===== src/rtl/uart_rx_framed.sv =====
// Oversampling UART receiver: majority-voted bit decisions, optional parity,
// 1 or 2 stop bits, and a small receive FIFO with overrun reporting.
//
// state       | meaning
// S_IDLE      | line idle, waiting for a 1->0 edge; tick accumulator held at 0
// S_START     | voting the start bit; a 1 vote is treated as a glitch
// S_DATA      | capturing DATA_BITS bits, LSB first
// S_PARITY    | capturing the parity bit
// S_STOP      | voting stop bits; frame pushed after the last stop vote
// S_WAIT_IDLE | framing error with line still low; wait for line high
module uart_rx_framed #(
    parameter int CLK_FREQ   = 100_000_000,
    parameter int BAUD_RATE  = 115_200,
    parameter int OVERSAMPLE = 16,
    parameter int DATA_BITS  = 8,
    parameter int PARITY     = 0,
    parameter int STOP_BITS  = 1,
    parameter int FIFO_DEPTH = 4
) (
    input  logic                 clk,
    input  logic                 rst_n,
    input  logic                 rx_pin,
    output logic [DATA_BITS-1:0] rx_data,
    output logic                 rx_perr,
    output logic                 rx_ferr,
    output logic                 rx_valid,
    input  logic                 rx_ready,
    output logic                 overrun,
    output logic                 busy
);

    localparam int MID    = OVERSAMPLE / 2;
    localparam int CNT_W  = $clog2(OVERSAMPLE);
    localparam int PTR_W  = $clog2(FIFO_DEPTH);
    localparam int WORD_W = DATA_BITS + 2;

    localparam logic [31:0]      ACC_INC  = 32'(BAUD_RATE * OVERSAMPLE);
    localparam logic [31:0]      ACC_MOD  = 32'(CLK_FREQ);
    localparam logic [CNT_W-1:0] CNT_ONE  = CNT_W'(1);
    localparam logic [CNT_W-1:0] CNT_S0   = CNT_W'(MID - 1);
    localparam logic [CNT_W-1:0] CNT_S1   = CNT_W'(MID);
    localparam logic [CNT_W-1:0] CNT_VOTE = CNT_W'(MID + 1);
    localparam logic [CNT_W-1:0] CNT_LAST = CNT_W'(OVERSAMPLE - 1);
    localparam logic [3:0]       BIT_LAST = 4'(DATA_BITS - 1);
    localparam logic             STOP_LAST = 1'(STOP_BITS - 1);
    localparam logic [PTR_W:0]   PTR_ONE  = (PTR_W + 1)'(1);

    typedef enum logic [2:0] {
        S_IDLE,
        S_START,
        S_DATA,
        S_PARITY,
        S_STOP,
        S_WAIT_IDLE
    } state_t;

    state_t state;

    // Synchroniser plus one extra stage for falling-edge detection
    logic sync1, line, line_prev;

    always_ff @(posedge clk or negedge rst_n) begin
        if (!rst_n) begin
            sync1     <= 1'b1;
            line      <= 1'b1;
            line_prev <= 1'b1;
        end else begin
            sync1     <= rx_pin;
            line      <= sync1;
            line_prev <= line;
        end
    end

    // Fractional tick generator; remainder carried so there is no drift
    logic [31:0] acc;
    logic [31:0] acc_sum;
    logic        tick;

    assign acc_sum = acc + ACC_INC;

    always_ff @(posedge clk or negedge rst_n) begin
        if (!rst_n) begin
            acc  <= '0;
            tick <= 1'b0;
        end else if (state == S_IDLE) begin
            acc  <= '0;
            tick <= 1'b0;
        end else if (acc_sum >= ACC_MOD) begin
            acc  <= acc_sum - ACC_MOD;
            tick <= 1'b1;
        end else begin
            acc  <= acc_sum;
            tick <= 1'b0;
        end
    end

    logic [CNT_W-1:0]     cnt;
    logic [3:0]           bit_idx;
    logic                 stop_idx;
    logic                 s0, s1;
    logic                 vote;
    logic [DATA_BITS-1:0] shreg;
    logic                 pbit;
    logic                 ferr_acc;
    logic                 push_req;
    logic [WORD_W-1:0]    push_word;
    logic                 par_x;
    logic                 perr_calc;

    assign vote  = (s0 & s1) | (s0 & line) | (s1 & line);
    assign par_x = ^{shreg, pbit};

    always_comb begin
        perr_calc = 1'b0;
        if (PARITY == 1)
            perr_calc = ~par_x;
        else if (PARITY == 2)
            perr_calc = par_x;
    end

    always_ff @(posedge clk or negedge rst_n) begin
        if (!rst_n) begin
            state     <= S_IDLE;
            cnt       <= '0;
            bit_idx   <= '0;
            stop_idx  <= 1'b0;
            s0        <= 1'b1;
            s1        <= 1'b1;
            shreg     <= '0;
            pbit      <= 1'b0;
            ferr_acc  <= 1'b0;
            push_req  <= 1'b0;
            push_word <= '0;
        end else begin
            push_req <= 1'b0;
            case (state)
                S_IDLE: begin
                    if (line_prev && !line) begin
                        state    <= S_START;
                        cnt      <= '0;
                        bit_idx  <= '0;
                        stop_idx <= 1'b0;
                        ferr_acc <= 1'b0;
                    end
                end
                S_WAIT_IDLE: begin
                    if (line)
                        state <= S_IDLE;
                end
                default: begin
                    if (tick) begin
                        if (cnt == CNT_S0)
                            s0 <= line;
                        if (cnt == CNT_S1)
                            s1 <= line;
                        cnt <= (cnt == CNT_LAST) ? '0 : cnt + CNT_ONE;

                        if (cnt == CNT_VOTE) begin
                            case (state)
                                S_START: begin
                                    if (vote)
                                        state <= S_IDLE;
                                end
                                S_DATA:   shreg <= {vote, shreg[DATA_BITS-1:1]};
                                S_PARITY: pbit  <= vote;
                                S_STOP: begin
                                    if (!vote)
                                        ferr_acc <= 1'b1;
                                    // Re-arm at the middle of the last stop bit
                                    if (stop_idx == STOP_LAST) begin
                                        push_req  <= 1'b1;
                                        push_word <= {perr_calc, ferr_acc | ~vote, shreg};
                                        state     <= vote ? S_IDLE : S_WAIT_IDLE;
                                    end
                                end
                                default: ;
                            endcase
                        end

                        if (cnt == CNT_LAST) begin
                            case (state)
                                S_START: state <= S_DATA;
                                S_DATA: begin
                                    if (bit_idx == BIT_LAST)
                                        state <= (PARITY != 0) ? S_PARITY : S_STOP;
                                    else
                                        bit_idx <= bit_idx + 4'd1;
                                end
                                S_PARITY: state    <= S_STOP;
                                S_STOP:   stop_idx <= 1'b1;
                                default: ;
                            endcase
                        end
                    end
                end
            endcase
        end
    end

    assign busy = (state != S_IDLE);

    // Receive FIFO; extra pointer bit separates full from empty
    logic [WORD_W-1:0] mem [FIFO_DEPTH];
    logic [PTR_W:0]    wr_ptr, rd_ptr;
    logic              empty, full, pop, push_ok;
    logic [WORD_W-1:0] head;

    assign empty   = (wr_ptr == rd_ptr);
    assign full    = (wr_ptr[PTR_W] != rd_ptr[PTR_W]) &&
                     (wr_ptr[PTR_W-1:0] == rd_ptr[PTR_W-1:0]);
    assign pop     = rx_valid && rx_ready;
    assign push_ok = push_req && (!full || pop);

    always_ff @(posedge clk) begin
        if (push_ok)
            mem[wr_ptr[PTR_W-1:0]] <= push_word;
    end

    always_ff @(posedge clk or negedge rst_n) begin
        if (!rst_n) begin
            wr_ptr  <= '0;
            rd_ptr  <= '0;
            overrun <= 1'b0;
        end else begin
            if (push_ok)
                wr_ptr <= wr_ptr + PTR_ONE;
            if (pop)
                rd_ptr <= rd_ptr + PTR_ONE;
            overrun <= push_req && full && !pop;
        end
    end

    assign head     = mem[rd_ptr[PTR_W-1:0]];
    assign rx_valid = !empty;
    assign {rx_perr, rx_ferr, rx_data} = rx_valid ? head : '0;

endmodule


===== config.mk =====
export PLATFORM = ihp-sg13g2
export DESIGN_NAME = uart_rx_framed
export DESIGN_NICKNAME = d
export VERILOG_FILES = /design/src/rtl/uart_rx_framed.sv
export SDC_FILE = /design/constraint.sdc
export NUM_CORES = 1
export LEC_CHECK = 0
export ABC_AREA = 1
export BUFFER_PORTS_ARGS = -buffer_cell sg13g2_buf_2
export CORE_UTILIZATION = 45
export CTS_CLUSTER_SIZE = 7
export DETAILED_ROUTE_END_ITERATION = 8
export GPL_ROUTABILITY_DRIVEN = 1
export PLACE_DENSITY = 0.67
export SYNTH_ARGS = -nofsm -noshare
export SYNTH_HDL_FRONTEND = slang
export SYNTH_SLANG_ARGS = --single-unit

===== constraint.sdc =====
create_clock -name clk -period 2.37 [get_ports clk]
set_input_delay 0.237 -clock clk [delete_from_list [all_inputs] [get_ports clk]]
set_output_delay 0.237 -clock clk [all_outputs]
set_load 0.02 [all_outputs]

==> results of run 1 <==
[critical path, stage by stage, from the launching register on]
cell and delay [ns]:
sg13g2_dfrbpq_1 0.21, sg13g2_nand2_2 0.10, sg13g2_nor2_2 0.11, sg13g2_nand2_2 0.08, sg13g2_nand4_1 0.11, sg13g2_nand4_1 0.20, sg13g2_nor3_2 0.19, sg13g2_buf_2 0.13
sg13g2_xnor2_1 0.11, sg13g2_nand2_1 0.08, sg13g2_nand2_2 0.08, sg13g2_nor3_2 0.13, sg13g2_nand3_1 0.13, sg13g2_buf_2 0.11, sg13g2_buf_4 0.10, sg13g2_nand2_2 0.04
sg13g2_nor2_1 0.04, sg13g2_nor2_1 0.07, sg13g2_nor2_2 0.04
[layout by cell type, fill, tap and decap left out, types with 7 or more instances in the layout]
master           netlist  final
sg13g2_inv_1          71     79
sg13g2_buf_16          0     16
sg13g2_buf_1          19     35
sg13g2_tiehi           1     36
sg13g2_xnor2_1        14     14
sg13g2_a221oi_1        9      9
sg13g2_nor2_2          6      7
sg13g2_nand3_1        20     20
sg13g2_a21oi_1        39     39
sg13g2_nand2_1       108    108
sg13g2_nor2_1         56     55
sg13g2_nor3_1          9      9
sg13g2_nand2b_1        8      8
sg13g2_buf_2           1     18
sg13g2_o21ai_1        81     81
sg13g2_dfrbpq_1      104    104
sg13g2_nand2_2         7      7
[worst max-delay path by stage]
stage	startpoint	to	slack [ns]	cells after the start
6_report	acc[14]	acc[16]	0.18	18
5_1_grt	acc[14]	acc[24]	-0.01	17
3_5_place_dp	acc[14]	acc[24]	0.12	15
3_3_place_gp	acc[14]	acc[21]	0.23	14
4_1_cts	acc[14]	acc[24]	0.10	15
2_1_floorplan	acc[14]	acc[16]	0.49	16
[per-layer routing]
layer   vias to the layer above  global-route usage, %  wire length [um]
Metal5                        -                      0                 0
Metal4                        0                      0               165
Metal3                       41                   9.26              5590
Metal2                     1738                   15.0              7460
Metal1                     2136                      -                 -
[timing repair]
| action | 4_1_cts | 5_1_grt |
|---|---|---|
| setup buffers | 0 | 4 |
| gates resized for setup | 0 | 1 |
| setup endpoints to repair | 0 | 13 |
[sequential cells by signal, indices dropped and copies added, names as in the netlist, 3 cells and up]
| signal | count |
|---|---|
| acc | 24 |
| bit_idx | 4 |
| cnt | 4 |
| mem | 36 |
| push_word | 9 |
| rd_ptr | 3 |
| shreg | 8 |
| state | 3 |
| wr_ptr | 3 |
[power by group through the flow]
stage	registers [uW]	logic [uW]	clock network, uW
2_1_floorplan	2570	283	0
3_3_place_gp	2580	351	0
3_5_place_dp	2590	356	0
4_1_cts	2560	358	1560
5_1_grt	2570	417	1630
6_report	2570	361	1530
[cell usage after synthesis]
cell and n:
sg13g2_nor2b_1 5, sg13g2_nand2b_1 8, sg13g2_dfrbpq_1 104, sg13g2_inv_1 71, sg13g2_buf_8 1, sg13g2_nor2_2 6
sg13g2_xnor2_1 14, sg13g2_and3_1 2, sg13g2_nand2_2 7, sg13g2_tiehi 1, sg13g2_nand4_1 6, sg13g2_a21o_1 4
sg13g2_nor3_2 2, sg13g2_nor2b_2 1, sg13g2_a21oi_1 39, sg13g2_nand3_1 20, sg13g2_nor3_1 9, sg13g2_tielo 1
sg13g2_or2_1 1, sg13g2_a22oi_1 1, sg13g2_nor2_1 56, sg13g2_nor4_1 1, sg13g2_xor2_1 5, sg13g2_inv_2 1
sg13g2_buf_4 2, sg13g2_a221oi_1 9, sg13g2_nand2_1 108, sg13g2_o21ai_1 81, sg13g2_and2_1 2, sg13g2_inv_4 1
sg13g2_buf_2 1, sg13g2_buf_1 19, sg13g2_nand2b_2 1
[stage by stage]
| step | hold slack, ns | util (%) | setup WS (ns) | power (uW) | instances |
|---|---|---|---|---|---|
| floorplan | 0.184 | - | 0.494 | 2850 | 625 |
| global placement | 0.186 | 48.4 | 0.230 | 2930 | 652 |
| detailed placement | 0.186 | 48.4 | 0.123 | 2940 | 652 |
| CTS | 0.0343 | 52.4 | 0.104 | 4480 | 677 |
| global route | 0.0345 | 52.6 | -0.0116 | 4610 | 681 |
| finish | 0.0498 | 52.6 | 0.185 | 4460 | 681 |
[cell families after synthesis]
| logic type | count (synthesis) |
|---|---|
| compound gates | 134 |
| buf+inv | 96 |
| xor+xnor | 19 |
| other cells | 2 |
| flops | 104 |
| simple gates | 235 |
[final cells by class]
class / count / area share, %
flip-flops and latches: 104 / 48.7
clock buffers: 17 / 7.17
tie cells: 37 / 2.57
repair buffers: 54 / 4.13
multi-input cells: 388 / 33.1
inverters: 73 / 3.87
clock inverters: 8 / 0.417
==> summary.json, run 1 <==
{
  "grt_start_max_net_pins": 17,
  "tritoncts": "done",
  "crit_fanout": 8,
  "critical_path_class": "reg2reg",
  "post_synth_xor_area_fraction_pct": 3.01,
  "violated_checks": "max-fanout violations",
  "power_density_mw_per_mm2": 426,
  "netlist.top_cell.by_area": "sg13g2_dfrbpq_1",
  "synthesis.area_mm2": 0.00917,
  "layout-drive-gt1-share_pct": 8.22,
  "cts_made_buffers": 17,
  "comb_power_share_pct": 8.1,
  "cp-end-kind": "flop",
  "p_int_uw": 3650,
  "fp.dieArea_mm2": 0.0316,
  "first_global_vias": 3998,
  "first_pass_iters": 4,
  "outcome": "complete, but fails checks",
  "cts-root-buf": "sg13g2_buf_8",
  "seqCellArea_mm2": 0.00509,
  "area_fraction_in_compound_gates_after_synthesis_pct": 14.0,
  "final_min_period_over_clock_period_pct": 92.2,
  "boundaryPins": 17,
  "cts-hold-fix-buffers": 0,
  "post_synth_mux_area_share_pct": 0,
  "worst_setup_hold_path_clk_slew_ns": 0.03,
  "setup_crit_start_kind": "flop",
  "yosys_warnings": 1,
  "slew_headroom_pct": 84.9,
  "power.switching_uw": 807,
  "maxCapViolCount": 0,
  "io_buffers": 15,
  "synth_comb_area_leader": "simple AND/OR/NAND/NOR gates",
  "min_delay_worst_endpoint": "sync1",
  "chipHeight_um": 178,
  "nets": 679,
  "route.antenna.remaining_nets": 0,
  "power_share_of_the_sequential_group_pct": 57.6,
  "drv_fanout": 1,
  "via_count": 3915,
  "num_rows": 37,
  "grt_pass1_wl_um": 22200,
  "initial_core_util_pct": 46.2,
  "min_from": "rx_pin",
  "finalMaxSlewViolations": 0,
  "grt_antenna_before_repair": 0,
  "insertedDiodeCount": 0,
  "r2r-end": "acc[16]",
  "cell_types_with_the_largest_area_share_after_synthesis": "sg13g2_dfrbpq_1, sg13g2_nand2_1, sg13g2_o21ai_1",
  "r2r_setup_slack_ns": 0.18,
  "power.share.switching_pct": 18.1,
  "cts_htree_levels": 4,
  "iteration_0_drc_count_of_the_detailed_router": 183,
  "min_path_type": "in2reg",
  "yosysSeqAreaShare_pct": 55.5,
  "area_growth_syn_to_layout_pct": 14.0,
  "max-clock-path-buffers": 2,
  "synth.avg_cell_area_um2": 15.5,
  "final.setup_skew_ns": 0.00659,
  "worst_ir_drop_vdd_mv": 4.29,
  "leakage_power_total_uw": 0.642,
  "cts_num_sinks": 104,
  "final.fill_count": 1110,
  "tapcell.inserted": 0,
  "hpwlAfterDp_um": 9850,
  "final-setup-viol-count": 0,
  "coreArea_mm2": 0.0199,
  "multiInputGateArea_mm2": 0.00346,
  "period_needed_ns": 2.19,
  "worstReg2RegStart": "acc[14]",
  "hold-path-cell-count": 2,
  "tightest_pin_transition_ns": 0.378,
  "finalHoldViolations": 0,
  "remaining_drc_errors": 0,
  "clkPwrFrac_pct": 34.3,
  "timing.fmax_mhz": 458,
  "worstSkewPairLatency_ns": 0.30,
  "drt-vias-per-instance": 5.75,
  "gp_congestion": 0.449,
  "syn_inst": 590,
  "synthSimpleGateAreaFrac_pct": 20.7,
  "die_width_um": 178,
  "worst-r2r-cell-count": 18,
  "final_area_mm2": 0.0105,
  "wl_per_cell_um": 19.4,
  "yosys.cell_types.count": 33,
  "cp.arrival_ns": 2.36,
  "fraction_of_synthesized_cell_area_taken_by_the_top_area_cell_type_pct": 55.5,
  "global_route.usage.total_pct": 5.92,
  "finalSetupTns_ns": 0,
  "placement.cell_area_mm2": 0.00963,
  "gr-total-overflow": 0,
  "required_ns": 2.55,
  "wl_um": 13200,
  "ys_seq_elements": 104
}
No activity file was read; power rests on OpenSTA's default activity.
==> run 2: changes to the inputs <==
==> constraint.sdc (replaced) <==
create_clock -name clk -period 2.37 [get_ports clk]
set_input_delay 0.237 -clock clk [delete_from_list [all_inputs] [get_ports clk]]
set_output_delay 0.237 -clock clk [all_outputs]
set_load 0.1 [all_outputs]
==> summary.json, run 2 (synthesis results as in run 1) <==
{
  "slew_headroom": {"value": 87.2, "unit": "%", "change": "+2.3 points"},
  "setup_crit_start_kind": "flop",
  "r2r_setup_slack": {"value": 0.23, "unit": "ns", "change": "+0.05 ns"},
  "coreArea": {"value": 0.0199, "unit": "mm^2", "change": "unchanged"},
  "grt_setup_unrepaired": "no",
  "final_cells": {"value": 680, "change": "-0.15%"},
  "drt-vias-per-instance": {"value": 5.73, "change": "-0.42%"},
  "crit_fanout": {"value": 8, "change": "unchanged"},
  "route.antenna.remaining_nets": {"value": 0, "change": "unchanged"},
  "wl_per_cell": {"value": 19.3, "unit": "um", "change": "-0.48%"},
  "worstSkewPairLatency": {"value": 0.30, "unit": "ns", "change": "about the same"},
  "outcome": "complete, but fails checks",
  "timing.fmax": {"value": 468, "unit": "MHz", "change": "+2.3%"},
  "drv_fanout": {"value": 1, "change": "unchanged"},
  "grt_start_max_net_pins": {"value": 17, "change": "unchanged"},
  "hpwlAfterDp": {"value": 9790, "unit": "um", "change": "-0.54%"},
  "worst_ir_drop_vdd": {"value": 5.50, "unit": "mV", "change": "+28%"},
  "gp_congestion": {"value": 0.446, "change": "-0.58%"},
  "insertedDiodeCount": {"value": 0, "change": "unchanged"},
  "finalHoldViolations": {"value": 0, "change": "unchanged"},
  "iteration_0_drc_count_of_the_detailed_router": {"value": 135, "change": "-26%"},
  "largest_register_ff_count": {"value": 36, "change": "unchanged"},
  "final-setup-viol-count": {"value": 0, "change": "unchanged"},
  "timing.critical_path.cells": "nand2_2 > nor2_2 > nand2_2 > nand4_1 > nand4_1 > nor3_2 > nand3_1 > xnor2_1 > nor3_2 > nand3_1 > buf_1 > buf_4 > nand2_2 > nor2_1 > nor3_1",
  "dp_worst_setup_slack": {"value": 0.119, "unit": "ns", "change": "-0.00397 ns"},
  "initial_core_util": {"value": 46.2, "unit": "%", "change": "unchanged"},
  "min_path_type": "in2reg",
  "placement.cell_area": {"value": 0.00963, "unit": "mm^2", "change": "about the same"},
  "maxCapViolCount": {"value": 0, "change": "unchanged"},
  "utilization": {"value": 52.6, "unit": "%", "change": "about the same"},
  "remaining_drc_errors": {"value": 0, "change": "unchanged"},
  "cts-root-buf": "sg13g2_buf_8",
  "cts-hold-fix-buffers": {"value": 0, "change": "unchanged"},
  "wl": {"value": 13100, "unit": "um", "change": "-0.63%"},
  "max-clock-path-buffers": {"value": 2, "change": "unchanged"},
  "period_needed": {"value": 2.14, "unit": "ns", "change": "-0.0502 ns"},
  "power_density": {"value": 430, "unit": "mW/mm^2", "change": "+0.85%"},
  "chipHeight": {"value": 178, "unit": "um", "change": "unchanged"},
  "die_width": {"value": 178, "unit": "um", "change": "unchanged"},
  "fp.dieArea": {"value": 0.0316, "unit": "mm^2", "change": "unchanged"},
  "final_min_period_over_clock_period": {"value": 90.1, "unit": "%", "change": "-2.1 points"},
  "metal3RoutedLength": {"value": 5600, "unit": "um", "change": "+0.18%"},
  "cts_num_sinks": {"value": 104, "change": "unchanged"},
  "io_buffers": {"value": 15, "change": "unchanged"},
  "via_count": {"value": 3893, "change": "-0.56%"},
  "finalMaxSlewViolations": {"value": 0, "change": "unchanged"},
  "tightest_pin_transition": {"value": 0.320, "unit": "ns", "change": "-0.0581 ns"},
  "tritoncts": "done",
  "most-common-layout-cells": "sg13g2_nand2_1, sg13g2_dfrbpq_1, sg13g2_o21ai_1",
  "final.setup_skew": {"value": 0.00755, "unit": "ns", "change": "+0.000959 ns"},
  "tapcell.inserted": {"value": 0, "change": "unchanged"},
  "cp-end-kind": "flop",
  "num_rows": {"value": 37, "change": "unchanged"},
  "drt-metal2-wl": {"value": 7390, "unit": "um", "change": "-0.91%"},
  "wl_metal4": {"value": 141, "unit": "um", "change": "-15%"},
  "leading_cell_type_in_the_layout_fill_and_taps_excluded": "sg13g2_nand2_1",
  "final.fill_count": {"value": 1109, "change": "-0.090%"},
  "boundaryPins": {"value": 17, "change": "unchanged"},
  "cp_num_buf_inv": {"value": 2, "change": "-1"},
  "gr-total-overflow": {"value": 0, "change": "unchanged"},
  "layout-drive-gt1-share": {"value": 8.09, "unit": "%", "change": "-0.13 points"},
  "dp.cells": {"value": 653, "change": "+0.15%"},
  "critical_path_class": "reg2reg",
  "timing.critical_path.max_delay_family": "simple AND/OR/NAND/NOR gates",
  "slowest_stage": "sg13g2_dfrbpq_1",
  "worst_setup_hold_path_clk_slew": {"value": 0.03, "unit": "ns", "change": "about the same"},
  "first_global_vias": {"value": 4008, "change": "+0.25%"},
  "finalSetupTns": {"value": 0, "unit": "ns", "change": "unchanged"},
  "grt_pass1_wl": {"value": 22600, "unit": "um", "change": "+1.5%"},
  "grt_antenna_before_repair": {"value": 0, "change": "unchanged"},
  "violated_checks": "max-fanout violations",
  "cts_made_buffers": {"value": 17, "change": "unchanged"},
  "area_growth_syn_to_layout": {"value": 13.9, "unit": "%", "change": "about the same"},
  "dr.max_layer_used": "Metal4",
  "global_route.usage.total": {"value": 5.96, "unit": "%", "change": "+0.041 points"},
  "nets": {"value": 678, "change": "-0.15%"},
  "first_pass_iters": {"value": 4, "change": "unchanged"},
  "required": {"value": 2.53, "unit": "ns", "change": "-0.02 ns"},
  "cp.arrival": {"value": 2.29, "unit": "ns", "change": "-0.07 ns"},
  "crit_top_cell": "sg13g2_nand2_2",
  "final_area": {"value": 0.0104, "unit": "mm^2", "change": "about the same"},
  "cts_htree_levels": {"value": 4, "change": "unchanged"},
  "finalWorstSetupSlack": {"value": 0.235, "unit": "ns", "change": "+0.0502 ns"},
  "worst_path_largest_cell_delay": {"value": 0.21, "unit": "ns", "change": "about the same"},
  "leakage_power_total": {"value": 0.643, "unit": "uW", "change": "+0.21%"}
}
==> run 2: cell types whose count changed in the layout (fill, tap and decap cells not counted) <==
cell,before,now
sg13g2_buf_2,18,17
==> run 2: worst paths after layout <==
check,cells past startpoint,end,start
min in group asynchronous,1,bit_idx[0],rst_n
worst max register to register,15,acc[15],acc[14]
worst min-delay path,2,sync1,rx_pin
worst min register to register,0,line,sync1
max in group asynchronous,4,acc[23],rst_n
worst max-delay path,15,acc[15],acc[14]
==> run 2: cell type report <==
type | count | area [um^2] | area share [%]
multi-input cells | 388 | 3460 | 33.1
clock inverters | 8 | 43.5 | 0.417
clock buffers | 17 | 749 | 7.17
repair buffers | 53 | 423 | 4.05
inverters | 73 | 405 | 3.87
flip-flops and latches | 104 | 5090 | 48.8
tie cells | 37 | 269 | 2.57
==> run 2: layer usage <==
layer   GRT usage, %  vias to the layer above
Metal1             -                     2129
Metal4        0.0573                        0
Metal2          15.1                     1731
Metal3          9.30                       33
Metal5             0                        -
==> run 2: worst reg2reg max path: stages, from the launching register on <==
cell and delay [ns]:
sg13g2_dfrbpq_1 0.21, sg13g2_nand2_2 0.10, sg13g2_nor2_2 0.11, sg13g2_nand2_2 0.08, sg13g2_nand4_1 0.11, sg13g2_nand4_1 0.20
sg13g2_nor3_2 0.19, sg13g2_nand3_1 0.17, sg13g2_xnor2_1 0.17, sg13g2_nor3_2 0.16, sg13g2_nand3_1 0.12, sg13g2_buf_1 0.10
sg13g2_buf_4 0.10, sg13g2_nand2_2 0.04, sg13g2_nor2_1 0.04, sg13g2_nor3_1 0.10
==> run 2: per-stage QoR <==
stage,hold WS [ns],total power (uW)
detailed placement,0.188,2970
floorplan,0.184,2880
finish,0.0492,4490
global route,0.0337,4650
CTS,0.0367,4520
global placement,0.185,2960
==> run 2: what timing repair did <==
action	4_1_cts	5_1_grt
endpoints found under the setup margin	0	10
gates resized for setup	0	1
setup buffers	0	2
==> run 2: where the power goes <==
group          internal (uW)  switching [uW]  total, uW
clock network           1020             515       1540
registers               2510            52.6       2570
logic                    119             271        391
total                   3650             839       4490
==> run 3: changes to the inputs <==
- RECOVER_POWER: not set -> 50
- SLEW_MARGIN: not set -> 15
==> summary.json, run 3 (synthesis results as in run 1) <==
{
  "slowest_stage": "sg13g2_dfrbpq_1",
  "crit_top_cell": "sg13g2_nand2_2",
  "wl_metal4": {"value": 141, "unit": "um", "change": "unchanged"},
  "num_rows": {"value": 37, "change": "unchanged"},
  "metal3RoutedLength": {"value": 5590, "unit": "um", "change": "-0.21%"},
  "violated_checks": "max-fanout violations",
  "finalMaxSlewViolations": {"value": 0, "change": "unchanged"},
  "wl": {"value": 13100, "unit": "um", "change": "about the same"},
  "first_global_vias": {"value": 4008, "change": "unchanged"},
  "hold-path-cell-count": {"value": 2, "change": "unchanged"},
  "r2r_setup_slack": {"value": 0.23, "unit": "ns", "change": "about the same"},
  "timing.critical_path.max_delay_family": "simple AND/OR/NAND/NOR gates",
  "tapcell.inserted": {"value": 0, "change": "unchanged"},
  "timing.critical_path.cells": "nand2_2 > nor2_2 > nand2_2 > nand4_1 > nand4_1 > nor3_2 > nand3_1 > xnor2_1 > nor3_2 > nand3_1 > buf_1 > buf_4 > nand2_2 > nor2_1 > nor3_1",
  "maxCapViolCount": {"value": 0, "change": "unchanged"},
  "tritoncts": "done",
  "cp_num_buf_inv": {"value": 2, "change": "unchanged"},
  "outcome": "complete, but fails checks",
  "power.share.switching": {"value": 18.6, "unit": "%", "change": "-0.034 points"},
  "min_delay_worst_endpoint": "sync1",
  "power_density": {"value": 430, "unit": "mW/mm^2", "change": "about the same"},
  "p_int": {"value": 3650, "unit": "uW", "change": "about the same"},
  "cts_made_buffers": {"value": 17, "change": "unchanged"},
  "min_path_type": "in2reg",
  "wl_per_cell": {"value": 19.3, "unit": "um", "change": "about the same"},
  "final.fill_count": {"value": 1112, "change": "+0.27%"},
  "finalHoldViolations": {"value": 0, "change": "unchanged"},
  "drt-vias-per-instance": {"value": 5.72, "change": "about the same"},
  "finalSetupTns": {"value": 0, "unit": "ns", "change": "unchanged"},
  "hold_ws": {"value": 0.0494, "unit": "ns", "change": "+0.000212 ns"},
  "seqCellArea": {"value": 0.00509, "unit": "mm^2", "change": "unchanged"},
  "worst_ir_drop_vdd": {"value": 5.51, "unit": "mV", "change": "about the same"},
  "via_count": {"value": 3890, "change": "-0.077%"},
  "iteration_0_drc_count_of_the_detailed_router": {"value": 141, "change": "+4.4%"},
  "cp-end-kind": "flop",
  "final.setup_skew": {"value": 0.00755, "unit": "ns", "change": "-0.00000149 ns"},
  "setup_crit_start_kind": "flop",
  "cp.arrival": {"value": 2.29, "unit": "ns", "change": "about the same"},
  "required": {"value": 2.53, "unit": "ns", "change": "about the same"},
  "hpwlAfterDp": {"value": 9790, "unit": "um", "change": "unchanged"},
  "area_growth_syn_to_layout_pct": 13.8,
  "worstSkewPairLatency": {"value": 0.30, "unit": "ns", "change": "about the same"},
  "clkPwrFrac": {"value": 34.2, "unit": "%", "change": "about the same"},
  "insertedDiodeCount": {"value": 0, "change": "unchanged"},
  "cts-root-buf": "sg13g2_buf_8",
  "coreArea": {"value": 0.0199, "unit": "mm^2", "change": "unchanged"},
  "gr-total-overflow": {"value": 0, "change": "unchanged"},
  "max-clock-path-buffers": {"value": 2, "change": "unchanged"},
  "placement.cell_area": {"value": 0.00963, "unit": "mm^2", "change": "unchanged"},
  "critical_path_class": "reg2reg",
  "cts-hold-fix-buffers": {"value": 0, "change": "unchanged"},
  "fp.dieArea": {"value": 0.0316, "unit": "mm^2", "change": "unchanged"},
  "power_share_of_the_sequential_group": {"value": 57.2, "unit": "%", "change": "about the same"},
  "slew_headroom": {"value": 83.4, "unit": "%", "change": "-3.8 points"},
  "period_needed": {"value": 2.14, "unit": "ns", "change": "+0.00000900 ns"},
  "most-common-layout-cells": "sg13g2_nand2_1, sg13g2_dfrbpq_1, sg13g2_o21ai_1",
  "gp_congestion": {"value": 0.446, "change": "unchanged"},
  "final_min_period_over_clock_period": {"value": 90.1, "unit": "%", "change": "about the same"},
  "utilization": {"value": 52.5, "unit": "%", "change": "-0.055 points"},
  "route.antenna.remaining_nets": {"value": 0, "change": "unchanged"},
  "worst_setup_hold_path_clk_slew": {"value": 0.03, "unit": "ns", "change": "about the same"},
  "leakage_power_total": {"value": 0.643, "unit": "uW", "change": "about the same"},
  "min_from": "rx_pin",
  "grt_start_max_net_pins": {"value": 17, "change": "unchanged"},
  "largest_register_ff_count": {"value": 36, "change": "unchanged"},
  "cts_htree_levels": {"value": 4, "change": "unchanged"},
  "boundaryPins": {"value": 17, "change": "unchanged"},
  "dp_worst_setup_slack": {"value": 0.119, "unit": "ns", "change": "unchanged"},
  "layout-drive-gt1-share": {"value": 7.35, "unit": "%", "change": "-0.74 points"},
  "crit_fanout": {"value": 8, "change": "unchanged"},
  "chipHeight": {"value": 178, "unit": "um", "change": "unchanged"},
  "timing.fmax": {"value": 468, "unit": "MHz", "change": "about the same"},
  "drv_fanout": {"value": 1, "change": "unchanged"},
  "first_pass_iters": {"value": 4, "change": "unchanged"},
  "final-setup-viol-count": {"value": 0, "change": "unchanged"},
  "nets": {"value": 678, "change": "unchanged"},
  "grt_pass1_wl": {"value": 22600, "unit": "um", "change": "unchanged"},
  "io_buffers": {"value": 15, "change": "unchanged"},
  "worst-r2r-cell-count": {"value": 15, "change": "unchanged"},
  "cts_num_sinks": {"value": 104, "change": "unchanged"},
  "worstReg2RegStart": "acc[14]",
  "grt_setup_unrepaired": "no",
  "r2r-end": "acc[15]",
  "finalWorstSetupSlack": {"value": 0.235, "unit": "ns", "change": "-0.00000900 ns"},
  "drt-metal2-wl": {"value": 7400, "unit": "um", "change": "about the same"},
  "final_area": {"value": 0.0104, "unit": "mm^2", "change": "-0.10%"},
  "remaining_drc_errors": {"value": 0, "change": "unchanged"},
  "tightest_pin_transition": {"value": 0.416, "unit": "ns", "change": "+0.0954 ns"},
  "grt_antenna_before_repair": {"value": 0, "change": "unchanged"},
  "die_width": {"value": 178, "unit": "um", "change": "unchanged"},
  "power.switching": {"value": 836, "unit": "uW", "change": "-0.28%"},
  "leading_cell_type_in_the_layout_fill_and_taps_excluded": "sg13g2_nand2_1",
  "multiInputGateArea": {"value": 0.00346, "unit": "mm^2", "change": "-0.10%"},
  "global_route.usage.total": {"value": 5.96, "unit": "%", "change": "unchanged"},
  "worst_path_largest_cell_delay": {"value": 0.21, "unit": "ns", "change": "about the same"},
  "comb_power_share": {"value": 8.6, "unit": "%", "change": "about the same"},
  "initial_core_util": {"value": 46.2, "unit": "%", "change": "unchanged"}
}
==> run 3: what timing repair did <==
action	CTS	global route
setup endpoints to repair	0	10
gates resized for setup	0	1
setup buffers	0	2
hold endpoints to repair	0	0
==> run 3: per-layer routing <==
metal   up-vias  GRT usage (%)  part of all wire (%)
Metal5        -              0                     0
Metal3       33           9.30                    43
Metal4        0         0.0573                   1.1
Metal1     2129              -                     -
Metal2     1728           15.1                    56
==> run 3: layout make-up <==
class / instances / share of cell area (%)
Multi-Input combinational cell: 388 / 33.1
Tie cell: 37 / 2.57
Sequential cell: 104 / 48.8
Timing Repair Buffer: 53 / 4.00
Inverter: 73 / 3.86
Clock inverter: 8 / 0.417
Clock buffer: 17 / 7.18
==> run 3: power by group through the flow <==
stage	sequential [uW]	clock, uW	combinational (uW)
after detailed placement	2590	0	386
final	2560	1530	388
after global placement	2580	0	378
after floorplan	2570	0	310
after global routing	2570	1630	442
after CTS	2560	1570	390
==> run 3: metrics by stage <==
step | power, uW | cells
after floorplan | 2880 | 625
after global placement | 2960 | 653
after detailed placement | 2970 | 653
after CTS | 4520 | 678
after global routing | 4640 | 680
final | 4490 | 680
==> run 3: worst max path at each step <==
stage	from	to	slack, ns	depth (start not counted)
after floorplan	acc[14]	acc[16]	0.49	16
after global placement	acc[14]	acc[21]	0.23	14
after detailed placement	acc[14]	acc[23]	0.12	14
after CTS	acc[14]	acc[23]	0.11	14
after global routing	acc[14]	acc[23]	0.04	14
final	acc[14]	acc[15]	0.23	15
==> run 3: worst register-to-register path, delay by kind of cell (launching register included) <==
kind          cells  stage delay, ns
xor+xnor          1            0.17
simple gates     12            1.42
flops             1            0.21
buf+inv           2            0.20
